<file path="src/rtl/microwave_front_panel.sv">
// Microwave front panel: synchronizes and debounces keypad/door inputs,
// turns key presses into controller pulses, holds entered time, drives done beep.
module microwave_front_panel #(
    parameter int DEBOUNCE_CYCLES = 4,
    parameter int BEEP_CYCLES     = 8
) (
    input  logic       clk,
    input  logic       rst,
    input  logic       key_start_raw,
    input  logic       key_stop_raw,
    input  logic       key_digit_raw,
    input  logic [3:0] key_digit,
    input  logic       door_sw_raw,
    input  logic       cooking,
    input  logic [3:0] remaining_time,
    output logic       start,
    output logic       stop,
    output logic       door_open,
    output logic       door_close,
    output logic [3:0] time_set,
    output logic       beep
);

    localparam int CW = (DEBOUNCE_CYCLES < 2) ? 1 : $clog2(DEBOUNCE_CYCLES);
    localparam int BW = $clog2(BEEP_CYCLES + 1);
    localparam logic [CW-1:0] DB_LAST   = CW'(DEBOUNCE_CYCLES - 1);
    localparam logic [BW-1:0] BEEP_LOAD = BW'(BEEP_CYCLES);
    // Bit order {door, digit, stop, start}; door path resets to "open".
    localparam logic [3:0] RST_LVL = 4'b1000;

    logic [3:0]          raw_w;
    logic [3:0]          s1_q;
    logic [3:0]          s2_q;
    logic [3:0]          lvl_q;
    logic [3:0]          lvl_d;
    logic [3:0][CW-1:0]  cnt_q;
    logic [3:0][CW-1:0]  cnt_d;
    logic [2:0]          prev_q;
    logic [2:0]          press_w;
    logic                stop_ev;
    logic                start_ev;
    logic                digit_ev;
    logic                start_ok;
    logic                done_w;
    logic [7:0]          n_w;
    logic                start_q;
    logic                start_d;
    logic                stop_q;
    logic                stop_d;
    logic [3:0]          ts_q;
    logic [3:0]          ts_d;
    logic                cook_prev_q;
    logic [BW-1:0]       beep_q;
    logic [BW-1:0]       beep_d;

    assign raw_w = {door_sw_raw, key_digit_raw, key_stop_raw, key_start_raw};

    always_comb begin
        lvl_d = lvl_q;
        cnt_d = cnt_q;
        for (int i = 0; i < 4; i++) begin
            if (s2_q[i] == lvl_q[i]) begin
                cnt_d[i] = '0;
            end else if (cnt_q[i] == DB_LAST) begin
                cnt_d[i] = '0;
                lvl_d[i] = ~lvl_q[i];
            end else begin
                cnt_d[i] = cnt_q[i] + 1'b1;
            end
        end
    end

    assign press_w  = lvl_q[2:0] & ~prev_q;
    assign stop_ev  = press_w[1];
    assign start_ev = press_w[0] & ~press_w[1];
    assign digit_ev = press_w[2] & ~press_w[1] & ~press_w[0];
    assign start_ok = start_ev & ~lvl_q[3]
                    & ((ts_q != 4'd0) | (remaining_time != 4'd0));
    assign n_w      = {4'd0, ts_q} * 8'd10 + {4'd0, key_digit};
    assign done_w   = cook_prev_q & ~cooking & (remaining_time == 4'd0);

    always_comb begin
        start_d = start_ok;
        stop_d  = stop_ev & cooking;
        ts_d    = ts_q;
        // Clear one edge after the pulse: the controller has latched it by then.
        if (start_q) begin
            ts_d = 4'd0;
        end else if (stop_ev & ~cooking) begin
            ts_d = 4'd0;
        end else if (digit_ev & ~cooking & (key_digit <= 4'd9)) begin
            ts_d = (n_w <= 8'd15) ? n_w[3:0] : key_digit;
        end
    end

    always_comb begin
        beep_d = beep_q;
        if (|press_w) begin
            beep_d = '0;
        end else if (done_w) begin
            beep_d = BEEP_LOAD;
        end else if (beep_q != '0) begin
            beep_d = beep_q - 1'b1;
        end
    end

    always_ff @(posedge clk or posedge rst) begin
        if (rst) begin
            s1_q        <= RST_LVL;
            s2_q        <= RST_LVL;
            lvl_q       <= RST_LVL;
            cnt_q       <= '0;
            prev_q      <= 3'b000;
            start_q     <= 1'b0;
            stop_q      <= 1'b0;
            ts_q        <= 4'd0;
            cook_prev_q <= 1'b0;
            beep_q      <= '0;
        end else begin
            s1_q        <= raw_w;
            s2_q        <= s1_q;
            lvl_q       <= lvl_d;
            cnt_q       <= cnt_d;
            prev_q      <= lvl_q[2:0];
            start_q     <= start_d;
            stop_q      <= stop_d;
            ts_q        <= ts_d;
            cook_prev_q <= cooking;
            beep_q      <= beep_d;
        end
    end

    assign start      = start_q;
    assign stop       = stop_q;
    assign door_open  = lvl_q[3];
    assign door_close = ~lvl_q[3];
    assign time_set   = ts_q;
    assign beep       = (beep_q != '0);

endmodule

</file>
<file path="config.mk">
export PLATFORM = ihp-sg13g2
export DESIGN_NAME = microwave_front_panel
export DESIGN_NICKNAME = d
export VERILOG_FILES = /design/src/rtl/microwave_front_panel.sv
export SDC_FILE = /design/constraint.sdc
export NUM_CORES = 1
export LEC_CHECK = 0
export BUFFER_PORTS_ARGS = -buffer_cell sg13g2_buf_2
export CAP_MARGIN = 5
export CORE_UTILIZATION = 58
export DETAILED_ROUTE_END_ITERATION = 8
export GPL_TIMING_DRIVEN = 0
export PLACE_DENSITY = 0.9
export SYNTH_ARGS = -nofsm -noshare
export SYNTH_HDL_FRONTEND = slang
export SYNTH_SLANG_ARGS = --single-unit
export TNS_END_PERCENT = 100
</file>
<file path="constraint.sdc">
create_clock -name clk -period 1.3 [get_ports clk]
set_input_delay 0.065 -clock clk [delete_from_list [all_inputs] [get_ports clk]]
set_output_delay 0.065 -clock clk [all_outputs]
set_load 0.01 [all_outputs]
</file>
==> results of run 1 <==
## registers in the layout, summed over array words and instances, names as in the netlist
register     count
s1_q             4
lvl_q            4
cnt_q            8
time_set         4
start            1
prev_q           3
cook_prev_q      1
beep_q           4
s2_q             4
stop             1
## worst max-delay path: stages, from the launching register on
cell,delay [ps]
dfrbpq_1,230
nor2b_2,140
nand3_1,110
nor4_2,180
a21o_1,160
## where the power goes
part | total, µW | switching (µW) | internal (µW)
Sequential | 2030 | 173 | 1850
Combinational | 677 | 317 | 360
Clock | 379 | 229 | 150
Total | 3080 | 720 | 2360
## placed cells by master (no fill, tap or decap), drive strengths merged
cell         Yosys  layout
o21ai            2       2
nand4            2       2
mux2             4       4
buf              0      37
or3              1       1
and4             1       1
and2             1       1
a21oi            4       4
nand2b           7       7
dfrbpq          34      34
inv              9      15
a21o             4       4
nand3            3       3
nor4             6       6
nor3             2       2
nand3b           1       1
dlygate4sd3      0       6
xnor2            9       9
nor2            12      12
nor2b            3       3
nand2            8       8
## cell type report
type                    count  share of cell area, %
inverters                   9                   1.68
clock inverters             6                   1.12
clock buffers               9                   2.80
multi-input cells          70                   25.6
flip-flops and latches     34                   57.1
repair buffers             34                   11.7
## per-layer routing
layer | vias to the layer above | routed length, µm
Metal5 | - | 0
Metal4 | 0 | 94
Metal3 | 24 | 1570
Metal2 | 424 | 1810
Metal1 | 498 | -
## synth_stat cells, types with 3 or more instances
cell      instances  area share [%]
dfrbpq_1         34              68
nor2_1           12             3.5
inv_1             9             2.0
xnor2_1           9             5.3
nand2_1           8             2.4
nand2b_1          7             2.6
nor4_1            5             2.2
a21o_1            4             2.1
a21oi_1           4             1.5
mux2_1            4             2.9
nand3_1           3             1.1
## metrics by stage
stage	total power, µW	setup slack (ps)	instance area (µm²)	util [%]	hold slack, ps
global placement	2660	223	2670	68.1	156
global route	3240	311	2920	74.5	63.5
CTS	3090	372	2900	74.1	10.7
detailed placement	2710	283	2710	69.1	156
finish	3080	363	2920	74.5	71.8
floorplan	2470	438	2460	-	97.2
## final timing paths
| kind | end | slack [ps] | cells after the start |
|---|---|---|---|
| worst max-delay path | time_set[1] | 360 | 4 |
| worst max register to register | time_set[1] | 360 | 4 |
| max in group asynchronous | lvl_q[1] | 540 | 5 |
| worst min-delay path | beep_q[3] | 70 | 4 |
| min in group asynchronous | stop | 210 | 3 |
| worst min register to register | s2_q[2] | 200 | 0 |
## cell families (layout without fill, tap and decap cells)
| kind of cell | after synthesis | after routing | share of synthesized area (%) |
|---|---|---|---|
| AOI/OAI and AO/OA | 10 | 10 | 4.27 |
| xor gates and xnor gates | 9 | 9 | 5.31 |
| buffers and inverters | 9 | 58 | 1.99 |
| DFF | 34 | 34 | 67.6 |
| muxes | 4 | 4 | 2.95 |
| and+or+nand+nor | 47 | 47 | 17.8 |
==> flow_summary.ini, run 1 <==
[status]
outcome = finished clean

[grt]
grt_pass1_vias = 947
gr-usage-metal2_pct = 13.9
metal3_usage_pct = 8.78
grt_start_max_net_pins = 9
antenna_found_initial = 0
overflow = 0
track_usage_pct = 5.52
grt_util_metal4_pct = 0
busiest_layer = Metal2
grt_pass1_wl_um = 5800

[placement]
hpwl_um = 2630
gp_congestion = 0.470
placedCellCount = 141
portBuffers = 23

[clocking]
tritoncts = done
cts_root_buf = buf_2
cts_made_buffers = 9
postCtsResizedCells = 0
htree_levels = 3
cts.sinks = 34
cts_hold_buf = 5
post-cts-setup-buffer-count = 0
path_clk_slew_ps = 60
clockBufferDepth = 2
clk_latency_ps = 230

[die]
start_util_pct = 62.8
die_h_um = 100
placementRows = 16
io-pin-count = 24
dieArea_um2 = 10000
coreArea_um2 = 3920
dieWidth_um = 100
tap_cells = 0

[critical_path]
critPathLaunchType = flop
required_ps = 1410
crit_type = flop to flop
endpoint_kind = flop
timing.rr.start = lvl_q[2]
startpoint = lvl_q[2]
cp_max_fo = 4
worstPathArrival_ps = 1050

[yosys]
ys_seq_area_share_pct = 67.6
synth_seq_cells = 34
syn-mean-instance-area_um2 = 21.8
synth_cells = 113
synth_flop_cell = dfrbpq_1
syn_area_um2 = 2460
synth_cell_types = 22
yosys_warnings = 1
mappedNetlistNets = 128

[finish]
area.sequential_um2 = 1670
area_growth_pct = 18.6
fill_cells = 155
final_cells = 162
drive_gt1_share_pct = 21.6
final_nets = 173
diodes = 0
multi_input_area_um2 = 748

[drt]
route.detailed.drc = 0
wirelength_um = 3470
vias_per_cell = 5.84
avgRoutedWirePerCell_um = 21.4
drtPass1Iterations = 4
drtIter0Drc = 21
vias = 946
ant_nets = 0

[power]
p_per_area_nw_per_um2 = 1060
power.leakage_uw = 0.0834
peakVddDrop_v = 0.00573

[sta]
fmax_mhz = 1070
fin_crit_ps = 937
finalClockSkew_ps = 5.13
fin_crit_sh_pct = 72.0
worst_pin_slew_ps = 229
fin_tns_setup_ps = 0
drv_fanout = 0
finalSetupViolations = 0
relSlewSlack_pct = 90.9
rsz0062_at_grt = no
slew_violations = 0
hold_viol_final = 0

[min_path]
hp-class = input port to flop
worstHoldStart = remaining_time[1]

[flow_run]
max_cap_violations = 0
Power figures use the tool's default switching activity.
==> inputs of run 2 (changes only) <==
--- a/config.mk
+++ b/config.mk
@@ -7,10 +7,10 @@
 export LEC_CHECK = 0
 export BUFFER_PORTS_ARGS = -buffer_cell sg13g2_buf_2
 export CAP_MARGIN = 5
-export CORE_UTILIZATION = 58
+export CORE_UTILIZATION = 49
 export DETAILED_ROUTE_END_ITERATION = 8
 export GPL_TIMING_DRIVEN = 0
-export PLACE_DENSITY = 0.9
+export PLACE_DENSITY = 0.81
 export SYNTH_ARGS = -nofsm -noshare
 export SYNTH_HDL_FRONTEND = slang
 export SYNTH_SLANG_ARGS = --single-unit
==> constraint.sdc (replaced) <==
create_clock -name clk -period 0.8 [get_ports clk]
set_input_delay 0.04 -clock clk [delete_from_list [all_inputs] [get_ports clk]]
set_output_delay 0.04 -clock clk [all_outputs]
set_load 0.01 [all_outputs]
==> run 2 against run 1 <==
The run now ends with negative setup slack unresolved. Combinational power up 77%. Flip-flop and latch count unchanged. Global-route usage down 0.68 points. Non-clock buffer count up 3. Final cell count up 1.9%. Sequential share of layout area down 1.4 points. Critical path depth unchanged. Wire length up 1.8%. Count of clock-buffer cells in the layout unchanged. Clock power up 110%. Sequential power up 63%.
==> flow_summary.ini, run 2 (synthesized netlist as in run 1, its figures left out) <==
[critical_path]
path_cells = nor3_2 > nand4_1 > xnor2_1 > a21o_1
required_ps = 900
cp.depth = 4
worstPathArrival_ps = 980
cp_max_fo = 3
cp_slowest_cell = dfrbpq_2
critPathLaunchType = flop
rrSetupSlack_ps = -90
startpoint = time_set[3]
timing.rr.start = time_set[3]
crit_type = flop to flop
r2r_cells = 4
slowest_delay_ps = 190
crit_end = time_set[1]
cp_num_buf_inv = 0
endpoint_kind = flop
reg2reg_to = time_set[1]
critical_path.top_delay_family = simple AND/OR/NAND/NOR gates

[finish]
area_growth_pct = 22.3
top_register = cnt_q
final_nets = 176
final_cell_mix = dfrbpq_1, buf_2, inv_1
drive_gt1_share_pct = 27.9
largest_reg_flops = 8
finish.utilization_pct = 62.7
fill_cells = 232
layout_commonest_cell = dfrbpq_1
final_cells = 165
diodes = 0

[clocking]
tritoncts = done
htree_levels = 3
cts_made_buffers = 9
cts.sinks = 34
cts_root_buf = buf_4
clk_latency_ps = 210
clockBufferDepth = 2
path_clk_slew_ps = 40

[drt]
avgRoutedWirePerCell_um = 21.4
drtPass1Iterations = 4
ant_nets = 0
drtIter0Drc = 37
wirelength_um = 3530
vias = 915
vias_per_cell = 5.55
route.detailed.drc = 0

[grt]
overflow = 0
metal3_usage_pct = 7.62
grt_start_max_net_pins = 9
gr-usage-metal2_pct = 12.3
track_usage_pct = 4.84
grt_util_metal4_pct = 0
grt_pass1_wl_um = 5790
grt_pass1_vias = 983
busiest_layer = Metal2
antenna_found_initial = 0

[die]
tap_cells = 0
io-pin-count = 24
start_util_pct = 51.3
die_h_um = 106
dieWidth_um = 106
dieArea_um2 = 11200
placementRows = 18
coreArea_um2 = 4800

[sta]
fin_crit_sh_pct = 111
hold_viol_final = 0
finalSetupViolations = 4
worst_pin_slew_ps = 222
setup_ws_ps = -86.7
finalClockSkew_ps = 3.05
hold_ws_ps = 21.4
fmax_mhz = 1130
fin_crit_ps = 887
slew_violations = 0
relSlewSlack_pct = 91.2
drv_fanout = 0
rsz0062_at_grt = yes

[placement]
portBuffers = 23
hpwl_um = 2630
placedCellCount = 141
gp_congestion = 0.470

[power]
p_per_area_nw_per_um2 = 1760
peakVddDrop_v = 0.00899
power.leakage_uw = 0.130

[status]
violations = negative setup slack
outcome = finished with violations

[min_path]
hp-class = input port to flop

[flow_run]
max_cap_violations = 0
==> run 2: changes by cell type in the layout (fill, tap and decap cells not counted), sizes merged <==
cell | previous run | this run
dlygate4sd3 | 6 | 5
buf | 37 | 41
==> run 2: worst min-delay path by stage <==
stage	cells after the start	from	endpoint	slack (ps)
after floorplan	0	cooking	cook_prev_q	70
after global placement	1	key_digit_raw	s1_q[2]	130
after detailed placement	1	key_start_raw	s1_q[0]	130
after CTS	2	key_digit[0]	time_set[0]	4
after global routing	2	key_digit[0]	time_set[0]	0.6
final	2	key_digit[0]	time_set[0]	20
==> run 2: report_power, final <==
| part | total [µW] | switching, µW | internal [µW] |
|---|---|---|---|
| sequential | 3300 | 252 | 3050 |
| clock | 809 | 376 | 433 |
| combinational | 1200 | 549 | 650 |
==> run 2: repair_timing <==
action,CTS,global route
hold buffers,5,0
cloned,0,0
pin swaps,4,3
gates resized for setup,4,4
setup buffers,2,2
hold endpoints to repair,5,0
endpoints found under the setup margin,8,16
==> run 2: layout make-up <==
type                       instances  area [µm²]  area share [%]
clock buffer                       9         131            4.34
clock inverter                     6        32.7            1.08
sequential                        34        1680            55.7
inverter                           9        50.8            1.69
multi-input combinational         70         764            25.4
timing repair buffer              37         357            11.9
==> run 2: routing by layer <==
layer	share of wire (%)	vias to the layer above	wire length (µm)
Metal2	56	401	1970
Metal5	0	-	0
Metal4	0.88	0	31
Metal1	-	505	-
Metal3	43	9	1540
==> run 2: through the flow <==
step | cell area (µm²) | setup TNS (ps) | total power [µW] | setup slack [ps]
after detailed placement | 2710 | -2010 | 4410 | -201
after floorplan | 2470 | -11.5 | 4020 | -11.5
after global placement | 2680 | -318 | 4330 | -80.1
after global routing | 3010 | -660 | 5590 | -173
after CTS | 2980 | -361 | 5310 | -94.4
final | 3010 | -304 | 5310 | -86.7
==> inputs of run 3 (changes only) <==
--- a/config.mk
+++ b/config.mk
@@ -5,7 +5,7 @@
 export SDC_FILE = /design/constraint.sdc
 export NUM_CORES = 1
 export LEC_CHECK = 0
-export BUFFER_PORTS_ARGS = -buffer_cell sg13g2_buf_2
+export BUFFER_PORTS_ARGS = -buffer_cell sg13g2_buf_4
 export CAP_MARGIN = 5
 export CORE_UTILIZATION = 49
 export DETAILED_ROUTE_END_ITERATION = 8
==> run 3 against run 2 <==
The run still ends with negative setup slack unresolved. Clock skew down 0.94 ps. Wire length rose by 11%. Maximum frequency fell by 0.31%. Sequential power is 1% higher. Hold slack improved by 4.5 ps. Die area stayed put. Sequential share of layout area shrank 3.1 points. Final area grew 5.8%. Critical path depth is 1 higher. Combinational power grew 18%. Setup slack got worse by 2.7 ps. Global-route usage is 0.51 points higher. Critical endpoint is now time_set[2]. Largest cell class unchanged. Highest routed layer unchanged.
==> flow_summary.ini, run 3 (synthesized netlist as in run 1, its figures left out) <==
[power]
p_per_area_nw_per_um2 = 1750
power.leakage_uw = 0.125
p_total_uw = 5580
peakVddDrop_v = 0.0137

[finish]
fill_cells = 214
final_nets = 181
top_register = cnt_q
finish.utilization_pct = 66.4
area.sequential_um2 = 1670
layout_commonest_cell = buf_4
drive_gt1_share_pct = 27.6
final_cells = 170
multi_input_area_um2 = 771
final_cell_mix = buf_4, dfrbpq_1, inv_1
largest_reg_flops = 8
diodes = 0
area_growth_pct = 29.5

[clocking]
clk_latency_ps = 220
tritoncts = done
cts.sinks = 34
path_clk_slew_ps = 40
clockBufferDepth = 2
htree_levels = 3
cts_root_buf = buf_4
cts_made_buffers = 9

[status]
violations = negative setup slack
outcome = finished with violations

[critical_path]
rrSetupSlack_ps = -90
cp_max_fo = 4
endpoint_kind = flop
critical_path.top_delay_family = simple AND/OR/NAND/NOR gates
crit_type = flop to flop
slowest_delay_ps = 210
worstPathArrival_ps = 990
cp_num_buf_inv = 1
critPathLaunchType = flop
cp_slowest_cell = and4_2
path_cells = nor2b_2 > buf_1 > and4_2 > nor4_1 > a21o_1
required_ps = 900

[sta]
relSlewSlack_pct = 91.3
finalSetupViolations = 7
drv_fanout = 0
hold_viol_final = 0
fin_crit_sh_pct = 111
setup_ws_ps = -89.4
slew_violations = 0
fmax_mhz = 1120
worst_pin_slew_ps = 219
finalClockSkew_ps = 2.11
fin_crit_ps = 889
rsz0062_at_grt = yes

[drt]
vias_per_cell = 5.56
wirelength_um = 3920
drtIter0Drc = 50
drtPass1Iterations = 4
avgRoutedWirePerCell_um = 23.0
dr_wl_metal4_um = 57
vias = 945
wl_metal3_um = 1620
highest_layer = Metal4
route.detailed.drc = 0
ant_nets = 0
wl_metal2_um = 2240

[die]
coreArea_um2 = 4800
dieWidth_um = 106
tap_cells = 0
start_util_pct = 51.3
dieArea_um2 = 11200
die_h_um = 106
placementRows = 18
io-pin-count = 24

[grt]
grt_pass1_wl_um = 6290
grt_pass1_vias = 1008
antenna_found_initial = 0
track_usage_pct = 5.35
overflow = 0
grt_start_max_net_pins = 9

[placement]
gp_congestion = 0.458
placedCellCount = 141
portBuffers = 23
hpwl_um = 2900

[min_path]
hp-class = input port to flop

[flow_run]
max_cap_violations = 0
## run 3: cell types whose count changed in the layout (fill, tap and decap cells not counted), sizes merged
cell / change
buf: +4
dlygate4sd3: +1
## run 3: metrics by stage
step | area (µm²) | worst slack [ps] | setup TNS (ps) | hold slack, ps
2_1_floorplan | 2470 | -11.5 | -11.5 | 72.2
3_3_place_gp | 2800 | -84.8 | -336 | 132
3_5_place_dp | 2840 | -208 | -2260 | 132
4_1_cts | 3120 | -117 | -551 | 8.49
5_1_grt | 3190 | -153 | -791 | 18.0
6_report | 3190 | -89.4 | -373 | 25.8
## run 3: cell type report
cell class	count	area share (%)
clock buffers	9	4.10
inverters	9	1.59
clock inverters	6	1.02
repair buffers	42	16.6
flip-flops and latches	34	52.5
multi-input cells	70	24.2
## run 3: per-layer routing
layer   GRT usage (%)  vias up
Metal2           14.1      411
Metal3           8.05       14
Metal5              0        -
Metal1              -      520
Metal4         0.0438        0
## run 3: repair_timing
item / in CTS / in global routing
endpoints found under the hold margin: 5 / 1
hold buffers: 5 / 1
pin swaps: 5 / 6
resized for setup: 5 / 4
endpoints found under the setup margin: 8 / 16
setup buffers: 3 / 5
## run 3: worst paths after layout
| check | to | startpoint | cells past startpoint |
|---|---|---|---|
| max in group asynchronous | prev_q[0] | rst | 5 |
| min | stop | cooking | 3 |
| min reg2reg | s2_q[2] | s1_q[2] | 0 |
| max reg2reg | time_set[2] | lvl_q[2] | 5 |
| max | time_set[2] | lvl_q[2] | 5 |
| min in group asynchronous | time_set[3] | rst | 3 |
## run 3: worst min-delay path: cells and delay by family
kind / cells / cell delay (ps)
AND/OR/NAND/NOR: 1 / 50
buffers and inverters: 2 / 120
## run 3: where the power goes
group | internal (µW) | switching (µW)
registers | 3050 | 292
logic | 808 | 613
clock network | 434 | 390
total | 4290 | 1290
